--- src/rtl/cv32e40p_ft_supervisor_if.sv ---
// Command channel of the fault-tolerance supervisor.
//
// Handshake: a command is transferred on a rising clk edge where both
// cmd_valid_i and cmd_ready_o are 1. The requester holds cmd_valid_i and
// the payload (cmd_op_i, cmd_unit_i, cmd_lane_i) stable until that edge.
// Completion is reported later by a one-cycle cmd_done_o pulse. cmd_err_o
// is meaningful only while cmd_done_o is 1.
//
// Signals:
//   cmd_valid_i  request valid
//   cmd_ready_o  supervisor can accept this cycle
//   cmd_op_i     0=FORCE, 1=RELEASE, 2=CLEAR unit counters, 3=CLEAR fatal
//   cmd_unit_i   target unit index
//   cmd_lane_i   target lane 0..2
//   cmd_done_o   one-cycle completion pulse
//   cmd_err_o    command failed (qualified by cmd_done_o)
interface cv32e40p_ft_supervisor_if;
    logic       cmd_valid_i;
    logic       cmd_ready_o;
    logic [1:0] cmd_op_i;
    logic [3:0] cmd_unit_i;
    logic [1:0] cmd_lane_i;
    logic       cmd_done_o;
    logic       cmd_err_o;

    modport master (
        output cmd_valid_i, cmd_op_i, cmd_unit_i, cmd_lane_i,
        input  cmd_ready_o, cmd_done_o, cmd_err_o
    );

    modport slave (
        input  cmd_valid_i, cmd_op_i, cmd_unit_i, cmd_lane_i,
        output cmd_ready_o, cmd_done_o, cmd_err_o
    );
endinterface

--- src/rtl/cv32e40p_ft_supervisor.sv ---
// Fault-tolerance supervisor for the TMR cv32e40p *_ft blocks.
// Counts detected/corrected errors per unit (saturating), raises a sticky
// fatal flag when a unit has two or more broken lanes, and forces/releases
// individual lanes through a command channel with confirmation and timeout.
//
// Ports:
//   clk, rst_n        clock, asynchronous active-low reset
//   err_detected_i    per-unit error detected pulses
//   err_corrected_i   per-unit error corrected pulses
//   is_broken_i       per-unit, per-lane broken status
//   set_broken_o      per-unit, per-lane broken force (level)
//   cmd               command channel (slave side)
//   rd_unit_i         counter read index
//   rd_det_cnt_o      detected count of rd_unit_i, one cycle later
//   rd_cor_cnt_o      corrected count of rd_unit_i, one cycle later
//   fatal_o           sticky fatal flag
//   fatal_unit_o      lowest unit index that raised fatal
//   dbg_state_o       command FSM state (0 IDLE, 1 APPLY, 2 CONFIRM, 3 DONE)
module cv32e40p_ft_supervisor #(
    parameter int N_UNITS         = 4,
    parameter int CNT_BITS        = 16,
    parameter int CONFIRM_TIMEOUT = 16
) (
    input  logic                     clk,
    input  logic                     rst_n,
    input  logic [N_UNITS-1:0]       err_detected_i,
    input  logic [N_UNITS-1:0]       err_corrected_i,
    input  logic [N_UNITS-1:0][2:0]  is_broken_i,
    output logic [N_UNITS-1:0][2:0]  set_broken_o,
    cv32e40p_ft_supervisor_if.slave  cmd,
    input  logic [3:0]               rd_unit_i,
    output logic [CNT_BITS-1:0]      rd_det_cnt_o,
    output logic [CNT_BITS-1:0]      rd_cor_cnt_o,
    output logic                     fatal_o,
    output logic [3:0]               fatal_unit_o,
    output logic [1:0]               dbg_state_o
);
    localparam logic [1:0] S_IDLE    = 2'd0;
    localparam logic [1:0] S_APPLY   = 2'd1;
    localparam logic [1:0] S_CONFIRM = 2'd2;
    localparam logic [1:0] S_DONE    = 2'd3;

    localparam logic [1:0] OP_FORCE   = 2'd0;
    localparam logic [1:0] OP_RELEASE = 2'd1;
    localparam logic [1:0] OP_CLR_CNT = 2'd2;
    localparam logic [1:0] OP_CLR_FAT = 2'd3;

    localparam int TW = $clog2(CONFIRM_TIMEOUT + 1);
    localparam logic [CNT_BITS-1:0] CNT_MAX = {CNT_BITS{1'b1}};

    logic [1:0]                r_state;
    logic [1:0]                w_next;
    logic                      r_ready;
    logic [3:0]                r_unit;
    logic [1:0]                r_lane;
    logic                      r_err;
    logic [TW-1:0]             r_timer;
    logic [N_UNITS-1:0][2:0]   r_sb;
    logic [CNT_BITS-1:0]       r_det [N_UNITS];
    logic [CNT_BITS-1:0]       r_cor [N_UNITS];
    logic [CNT_BITS-1:0]       r_rd_det;
    logic [CNT_BITS-1:0]       r_rd_cor;
    logic [CNT_BITS-1:0]       w_rd_det;
    logic [CNT_BITS-1:0]       w_rd_cor;
    logic                      r_fatal;
    logic [3:0]                r_fatal_unit;
    logic [N_UNITS-1:0]        w_fat_vec;
    logic [3:0]                w_fat_low;
    logic                      w_accept;
    logic                      w_bad;
    logic                      w_rel;
    logic                      w_clr_cnt;
    logic                      w_clr_fat;
    logic                      w_confirm;

    // Unit compared on 5 bits so N_UNITS=16 does not collapse to 0.
    assign w_accept  = (r_state == S_IDLE) && r_ready && cmd.cmd_valid_i;
    assign w_bad     = ({1'b0, cmd.cmd_unit_i} >= 5'(N_UNITS)) || (cmd.cmd_lane_i == 2'd3);
    assign w_rel     = w_accept && !w_bad && (cmd.cmd_op_i == OP_RELEASE);
    assign w_clr_cnt = w_accept && !w_bad && (cmd.cmd_op_i == OP_CLR_CNT);
    assign w_clr_fat = w_accept && !w_bad && (cmd.cmd_op_i == OP_CLR_FAT);

    always_comb begin
        w_confirm = 1'b0;
        w_rd_det  = '0;
        w_rd_cor  = '0;
        w_fat_low = '0;
        for (int u = 0; u < N_UNITS; u++) begin
            for (int l = 0; l < 3; l++) begin
                if (r_unit == 4'(u) && r_lane == 2'(l)) w_confirm = is_broken_i[u][l];
            end
            if (rd_unit_i == 4'(u)) begin
                w_rd_det = r_det[u];
                w_rd_cor = r_cor[u];
            end
            // Majority of the three lane flags == two or more broken.
            w_fat_vec[u] = (is_broken_i[u][0] & is_broken_i[u][1]) |
                           (is_broken_i[u][0] & is_broken_i[u][2]) |
                           (is_broken_i[u][1] & is_broken_i[u][2]);
        end
        for (int u = N_UNITS - 1; u >= 0; u--) begin
            if (w_fat_vec[u]) w_fat_low = 4'(u);
        end
    end

    always_comb begin
        w_next = r_state;
        case (r_state)
            S_IDLE:    if (w_accept) w_next = (w_bad || cmd.cmd_op_i != OP_FORCE) ? S_DONE : S_APPLY;
            S_APPLY:   w_next = S_CONFIRM;
            S_CONFIRM: if (w_confirm || r_timer == TW'(1)) w_next = S_DONE;
            default:   w_next = S_IDLE;
        endcase
    end

    always_ff @(posedge clk or negedge rst_n) begin
        if (!rst_n) begin
            r_state <= S_IDLE;
            r_ready <= 1'b0;
            r_unit  <= '0;
            r_lane  <= '0;
            r_err   <= 1'b0;
            r_timer <= '0;
        end else begin
            r_state <= w_next;
            // Ready is registered so it stays low throughout reset.
            r_ready <= (w_next == S_IDLE);
            if (w_accept) begin
                r_unit <= cmd.cmd_unit_i;
                r_lane <= cmd.cmd_lane_i;
                r_err  <= w_bad;
            end
            if (r_state == S_APPLY) r_timer <= TW'(CONFIRM_TIMEOUT);
            if (r_state == S_CONFIRM && !w_confirm) begin
                r_timer <= r_timer - TW'(1);
                if (r_timer == TW'(1)) r_err <= 1'b1;
            end
        end
    end

    always_ff @(posedge clk or negedge rst_n) begin
        if (!rst_n) begin
            r_sb <= '0;
        end else begin
            for (int u = 0; u < N_UNITS; u++) begin
                for (int l = 0; l < 3; l++) begin
                    if (r_state == S_APPLY && r_unit == 4'(u) && r_lane == 2'(l))
                        r_sb[u][l] <= 1'b1;
                    else if (w_rel && cmd.cmd_unit_i == 4'(u) && cmd.cmd_lane_i == 2'(l))
                        r_sb[u][l] <= 1'b0;
                end
            end
        end
    end

    always_ff @(posedge clk or negedge rst_n) begin
        if (!rst_n) begin
            for (int u = 0; u < N_UNITS; u++) begin
                r_det[u] <= '0;
                r_cor[u] <= '0;
            end
            r_rd_det <= '0;
            r_rd_cor <= '0;
        end else begin
            for (int u = 0; u < N_UNITS; u++) begin
                // Clear wins over a coincident error pulse.
                if (w_clr_cnt && cmd.cmd_unit_i == 4'(u)) begin
                    r_det[u] <= '0;
                    r_cor[u] <= '0;
                end else begin
                    if (err_detected_i[u] && r_det[u] != CNT_MAX) r_det[u] <= r_det[u] + 1'b1;
                    if (err_corrected_i[u] && r_cor[u] != CNT_MAX) r_cor[u] <= r_cor[u] + 1'b1;
                end
            end
            r_rd_det <= w_rd_det;
            r_rd_cor <= w_rd_cor;
        end
    end

    always_ff @(posedge clk or negedge rst_n) begin
        if (!rst_n) begin
            r_fatal      <= 1'b0;
            r_fatal_unit <= '0;
        end else if (w_clr_fat) begin
            // A persisting condition re-raises fatal on the following edge.
            r_fatal      <= 1'b0;
            r_fatal_unit <= '0;
        end else if (!r_fatal && |w_fat_vec) begin
            r_fatal      <= 1'b1;
            r_fatal_unit <= w_fat_low;
        end
    end

    assign set_broken_o    = r_sb;
    assign cmd.cmd_ready_o = r_ready;
    assign cmd.cmd_done_o  = (r_state == S_DONE);
    assign cmd.cmd_err_o   = (r_state == S_DONE) && r_err;
    assign rd_det_cnt_o    = r_rd_det;
    assign rd_cor_cnt_o    = r_rd_cor;
    assign fatal_o         = r_fatal;
    assign fatal_unit_o    = r_fatal_unit;
    assign dbg_state_o     = r_state;
endmodule

--- src/flat_wrapper.sv ---
// flat-port wrapper written by rule: the top's interface ports become plain ports
module cv32e40p_ft_supervisor_flat 
#(
    parameter int N_UNITS         = 4,
    parameter int CNT_BITS        = 16,
    parameter int CONFIRM_TIMEOUT = 16
)
  (clk, rst_n, err_detected_i, err_corrected_i, is_broken_i, set_broken_o, rd_unit_i, rd_det_cnt_o, rd_cor_cnt_o, fatal_o, fatal_unit_o, dbg_state_o, cmd_cmd_valid_i, cmd_cmd_op_i, cmd_cmd_unit_i, cmd_cmd_lane_i, cmd_cmd_ready_o, cmd_cmd_done_o, cmd_cmd_err_o);
  cv32e40p_ft_supervisor_if cmd_i ();
  input  logic clk;
  input  logic rst_n;
  input  logic [N_UNITS-1:0] err_detected_i;
  input  logic [N_UNITS-1:0] err_corrected_i;
  input  logic [N_UNITS-1:0][2:0] is_broken_i;
  output logic [N_UNITS-1:0][2:0] set_broken_o;
  input  logic [3:0] rd_unit_i;
  output logic [CNT_BITS-1:0] rd_det_cnt_o;
  output logic [CNT_BITS-1:0] rd_cor_cnt_o;
  output logic fatal_o;
  output logic [3:0] fatal_unit_o;
  output logic [1:0] dbg_state_o;
  input wire logic [$bits(cmd_i.cmd_valid_i)-1:0] cmd_cmd_valid_i;
  input wire logic [$bits(cmd_i.cmd_op_i)-1:0] cmd_cmd_op_i;
  input wire logic [$bits(cmd_i.cmd_unit_i)-1:0] cmd_cmd_unit_i;
  input wire logic [$bits(cmd_i.cmd_lane_i)-1:0] cmd_cmd_lane_i;
  output wire logic [$bits(cmd_i.cmd_ready_o)-1:0] cmd_cmd_ready_o;
  output wire logic [$bits(cmd_i.cmd_done_o)-1:0] cmd_cmd_done_o;
  output wire logic [$bits(cmd_i.cmd_err_o)-1:0] cmd_cmd_err_o;
  assign cmd_i.cmd_valid_i = cmd_cmd_valid_i;
  assign cmd_i.cmd_op_i = cmd_cmd_op_i;
  assign cmd_i.cmd_unit_i = cmd_cmd_unit_i;
  assign cmd_i.cmd_lane_i = cmd_cmd_lane_i;
  assign cmd_cmd_ready_o = cmd_i.cmd_ready_o;
  assign cmd_cmd_done_o = cmd_i.cmd_done_o;
  assign cmd_cmd_err_o = cmd_i.cmd_err_o;
  cv32e40p_ft_supervisor #(.N_UNITS(N_UNITS), .CNT_BITS(CNT_BITS), .CONFIRM_TIMEOUT(CONFIRM_TIMEOUT)) u_core (.clk(clk), .rst_n(rst_n), .err_detected_i(err_detected_i), .err_corrected_i(err_corrected_i), .is_broken_i(is_broken_i), .set_broken_o(set_broken_o), .cmd(cmd_i), .rd_unit_i(rd_unit_i), .rd_det_cnt_o(rd_det_cnt_o), .rd_cor_cnt_o(rd_cor_cnt_o), .fatal_o(fatal_o), .fatal_unit_o(fatal_unit_o), .dbg_state_o(dbg_state_o));
endmodule
--- config.mk ---
export PLATFORM = ihp-sg13g2
export DESIGN_NAME = cv32e40p_ft_supervisor_flat
export DESIGN_NICKNAME = d
export VERILOG_FILES = /design/src/rtl/cv32e40p_ft_supervisor_if.sv /design/src/rtl/cv32e40p_ft_supervisor.sv /design/src/flat_wrapper.sv
export SDC_FILE = /design/constraint.sdc
export NUM_CORES = 1
export LEC_CHECK = 0
export BUFFER_PORTS_ARGS = -buffer_cell sg13g2_buf_2
export CAP_MARGIN = 10
export CORE_MARGIN = 30
export CORE_UTILIZATION = 40
export DETAILED_ROUTE_END_ITERATION = 10
export PLACE_DENSITY = 0.56
export SYNTH_ARGS = -nofsm -noshare
export SYNTH_HDL_FRONTEND = slang
export SYNTH_SLANG_ARGS = --single-unit
--- constraint.sdc ---
create_clock -name clk -period 3.89 [get_ports clk]
set_clock_uncertainty 0.2 [all_clocks]
set_input_delay 1.167 -clock clk [delete_from_list [all_inputs] [get_ports clk]]
set_output_delay 1.167 -clock clk [all_outputs]
set_load 0.05 [all_outputs]
* Yosys cells after proc, flatten, opt, wreduce, memory -nomap -nowiden
Cells that the tools add are included. Widths: inputs -> output; s select.
Storage, ports and cells: register bits after elaboration 192, input bits 35, output and inout port bits 54
Cells by class: add/subtract/negate cells 9, $lt $le $gt $ge 1, equal/unequal tests 29, mux-type cells 77, bitwise operators 20, reduce and logical (&&, ||, !) cells 102
Operators by type and width (number):
- $mux 16 | 24
- $add 16x1->16 const B | 8
- $ne 16x16->1 const B | 8
- $logic_and 1x1->1 | 65
- $reduce_bool 2->1 | 23
- $mux 1 | 41
- $eq 4x2->1 const B | 6
- $eq 2x2->1 const B | 7
- $mux 2 | 7
- $and 1x1->1 | 12
- $eq 4x1->1 const B | 3
- $logic_not 4->1 | 3
- $mux 5 | 2
- $eq 2x1->1 const B | 4
- $logic_not 2->1 | 4
- $mux 4 | 2
- $or 1x1->1 | 8
- $pmux 2 s3 | 1
- $eq 5x1->1 const B | 1
- $sub 5x1->5 const B | 1
- $ge 4x3->1 const B | 1
- $reduce_or 4->1 | 1
- $logic_not 1->1 | 3
- $logic_or 1x1->1 | 3

* Longest topological paths before layout
word-level depth 18, mapped depth 10, gate-level depth less buffers 6

* Worst setup path after synthesis
OpenSTA, ideal clock, no wires.
path kind reg2out, start register u_core.r_state[1], in the netlist u_core.dbg_state_o[1], end output port cmd_cmd_err_o, data arrival time 1.232 ns, required time 2.523 ns, slack 1.291 ns, stages on the path, launching flop included 5, buffers on the path 1, path through dfrbpq_1 -> buf_2 -> inv_1 -> nor2_1 -> and2_1
Between the ends: word-level cells in the longest chain between the ends 2
RTL lines:
- start: declaration | RTL line cv32e40p_ft_supervisor.sv:51 | logic [1:0] r_state;
- start signal: assignment | RTL line cv32e40p_ft_supervisor.sv:125 | r_state <= w_next;
- $eq 2x2->1
- via cmd_cmd_done_o | RTL line flat_wrapper.sv:27 | output wire logic [$bits(cmd_i.cmd_done_o)-1:0] cmd_cmd_done_o;
- $logic_and 1x1->1 | RTL line cv32e40p_ft_supervisor.sv:197 | assign cmd.cmd_err_o = (r_state == S_DONE) && r_err;
- end: declaration | RTL line flat_wrapper.sv:28 | output wire logic [$bits(cmd_i.cmd_err_o)-1:0] cmd_cmd_err_o;
The timed path passes the listed nets, and every way through them passes these cells.

* Worst setup path after layout
start input port cmd_cmd_valid_i, end register u_core.r_det[8] (netlist bit)
Between the ends: word-level cells in the longest chain between the ends 5, elaborated cells on any way between the ends 6, those cells by class mux: 1; reduce/logical: 5
RTL lines:
- start: declaration | RTL line flat_wrapper.sv:22 | input wire logic [$bits(cmd_i.cmd_valid_i)-1:0] cmd_cmd_valid_i;
- $logic_and 1x1->1 (*) | RTL line cv32e40p_ft_supervisor.sv:77 | assign w_accept = (r_state == S_IDLE) && r_ready && cmd.cmd_valid_i;
- $logic_and 1x1->1 (*) (2 in series) | RTL line cv32e40p_ft_supervisor.sv:80 | assign w_clr_cnt = w_accept && !w_bad && (cmd.cmd_op_i == OP_CLR_CNT);
- $logic_and 1x1->1 (*) | RTL line cv32e40p_ft_supervisor.sv:167 | if (w_clr_cnt && cmd.cmd_unit_i == 4'(u)) begin
- $mux 16 or $reduce_bool 2->1 (tied branches)
- end signal: indexed assignment | RTL line cv32e40p_ft_supervisor.sv:159 | r_det[u] <= '0;
- end signal: indexed assignment | RTL line cv32e40p_ft_supervisor.sv:168 | r_det[u] <= '0;
- end: declaration | RTL line cv32e40p_ft_supervisor.sv:59 | logic [CNT_BITS-1:0] r_det [N_UNITS];
Mark *: on every way between the ends. The rest lies on a longest branch, timed or not. A chain may end at the register's enable or synchronous reset.

==> metrics <==
outcome complete, but fails checks; failing checks fanout limit; Post-Layout Cell Count 1,154; Iter 0 DRT Violations 394; Worst path top cell family by delay simple AND/OR/NAND/NOR gates; clk sinks 190; largest net degree at the start of global routing 17; # setup viols final 0; Yosys cell types 35; Metal2 WL 17,500 µm; n_diodes 0; crit end category flip-flop; starting density of the core 0.403; max incr delay on CP 360 ps; Clock Latency Late Sink 370 ps; Max Cap Viol 0; Max IR drop VDD 4.29 mV; slowest stage cell on the critical path nand3_1; Yosys top cell area share 0.535; CP bufs+invs 3; Tot GR Track Use 0.0619; part of the power in registers 0.570; Clock Tree Root buf_8; layout cell share with drive strength beyond 1 0.134; dpl cells 1,103; synth warn 1; PwrDens 311 nW/µm²; Pleak 1580 nW; Slew Viols, Final 0; vias per inst 6.51; WL Metal3 15,000 µm; Final GP Congestion 0.513; I/O Buffers 86; RSZ-0062 raised after global routing no; cts-stage hold buffer count 0; WS Path Type in2reg; synth top area cells dfrbpq_1, nor2_1, xor2_1, a22oi_1, nand2_1; # resized after CTS 0; worst slew pin tran 710 ps; Setup Fix Bufs, Post-CTS 0; period utilization 0.661; DR vias 7,508; CTS clock-pin slew for the worst setup and hold paths 30 ps; Die X 269 µm; CP cell instances buf_2 > and3_1 > nand3_1 > or2_1 > nor2_1 > buf_1 > buf_1 > nor2_1; clock share of power 0.300; switching share of total power 0.221; WP data arrival 2620 ps; Max Clk Rate 389 MHz; Worst Setup Start Kind input pin; IO Pins 89; synthesized area per cell 17.1 µm²; # rows 55; Synth Instances 1,019; first-pass GRT wire length 52,600 µm; CTS buffer count 49; die area 72,100 µm²; initial antenna violation count 0; Synth Cell Area 17,400 µm²; Hold Slack 86.2 ps; Filler cells 2,552; Yosys top cell by area dfrbpq_1; NetSw 1.34 mW; CP max FO 8; Core Area 43,200 µm²; TritonCTS clock tree done; DP Area 18,000 µm²; Syn-to-layout area delta 12.4%; Comb power frac 0.130; WL Metal4 882 µm; P_int 4.72 mW; DR pass1 iterations 5; Routed WL 33,400 µm; DR WL/cell 29.0 µm; Synth Flop Type dfrbpq_1; worst min path class reg2reg; final setup TNS 0 ps; #FFs+latches synth 190; pins over their fanout limit 1; WP data required 3940 ps; total power draw 6.07 mW; drt drc 0; sequential cell area fraction in the yosys report 0.535; tapcell count 0; Final Cell Area 19,500 µm²; Die Y 269 µm; gr ovfl total 0; Post-DRT Antenna Nets 0; Rel. slew slack 0.717; Final Hold Fails 0; HPWL after DPL 25,900 µm; maximum buffer depth of the clock tree 3; Final Critical Period 2570 ps; vias in the first global route 7,874; htree depth 5; Nets 1,189
final cells by class:
cell class	instances	area (µm²)	share of cell area
inverter	29	158	0.00808
tie	2	14.5	0.000743
clock inverter	2	10.9	0.000557
sequential	190	9310	0.476
timing repair buffer	153	1270	0.0649
multi-input combinational	729	7280	0.372
clock buffer	49	1500	0.0770
power groups by stage:
| stage | Combinational [mW] | Clock, mW | Sequential [mW] |
|---|---|---|---|
| 2_1_floorplan | 0.647 | 0 | 3.41 |
| 3_3_place_gp | 0.788 | 0 | 3.48 |
| 3_5_place_dp | 0.792 | 0 | 3.48 |
| 4_1_cts | 0.795 | 1.84 | 3.46 |
| 5_1_grt | 0.887 | 1.93 | 3.50 |
| 6_report | 0.789 | 1.82 | 3.46 |
worst min-delay path, stage by stage, from the launching register on:
cell and delay, ps:
dfrbpq_1 180, a21oi_1 50, nor3_1 30
final timing paths:
kind                                   startpoint  cells past startpoint                endpoint  slack, ps
setup / recovery                  cmd_cmd_valid_i                      8         u_core.r_det[8]       1320
hold / removal             u_core.fatal_unit_o[1]                      2  u_core.fatal_unit_o[1]         90
setup reg to reg            u_core.dbg_state_o[0]                      8         u_core.r_det[8]       1740
hold reg to reg            u_core.fatal_unit_o[1]                      2  u_core.fatal_unit_o[1]         90
max in group asynchronous                   rst_n                      4        u_core.r_det[33]       1850
min in group asynchronous                   rst_n                      2        u_core.r_cor[32]       1050
registers in the layout, summed over array words and instances (netlist names):
register,count
u_core.r_cor,64
u_core.r_unit,4
u_core.rd_det_cnt_o,16
u_core.r_det,64
u_core.rd_cor_cnt_o,16
u_core.r_lane,2
u_core.r_timer,5
u_core.fatal_o,1
u_core.set_broken_o,12
u_core.cmd.cmd_ready_o,1
u_core.fatal_unit_o,2
u_core.dbg_state_o,2
u_core.r_err,1
synth_stat cells, types with 6 or more instances:
cell type,count
nand2b_1,11
xnor2_1,34
nor2b_1,22
o21ai_1,43
nand4_1,31
and3_1,16
buf_2,23
and4_1,12
xor2_1,51
or2_1,8
buf_1,38
nor3_1,50
nand3_1,54
a21oi_1,32
nor2_1,138
nor3_2,7
and2_1,17
nand2_1,85
dfrbpq_1,190
a22oi_1,67
a221oi_1,6
buf_4,6
mux2_1,12
nor4_1,9
inv_1,29
layer usage:
metal | vias to the layer above | share of wire | track usage
Metal1 | 3935 | - | -
Metal3 | 110 | 0.45 | 0.101
Metal2 | 3463 | 0.52 | 0.150
Metal4 | 0 | 0.026 | 0.00178
Metal5 | - | 0 | 0
per-stage QoR:
step	setup WS, ps	utilization
6_report	1320	0.452
5_1_grt	1140	0.452
4_1_cts	1320	0.452
3_5_place_dp	922	0.417
3_3_place_gp	964	0.417
2_1_floorplan	1290	-
cells in the final DEF (no fill, tap or decap), types with 32 or more instances in the layout:
cell type    n
dfrbpq_1   190
nor2_1     138
buf_2       87
nand2_1     85
a22oi_1     67
buf_1       66
nand3_1     54
xor2_1      51
nor3_1      50
o21ai_1     43
xnor2_1     34
buf_8       33
a21oi_1     32
cell families after synthesis:
logic type                synth area share
DFF                                  0.535
muxes                               0.0125
other                             0.000417
buffers and inverters               0.0460
and+or+nand+nor                      0.243
AOI/OAI and AO/OA                   0.0921
xor gates and xnor gates            0.0709
(Power assumes the default switching activity.)
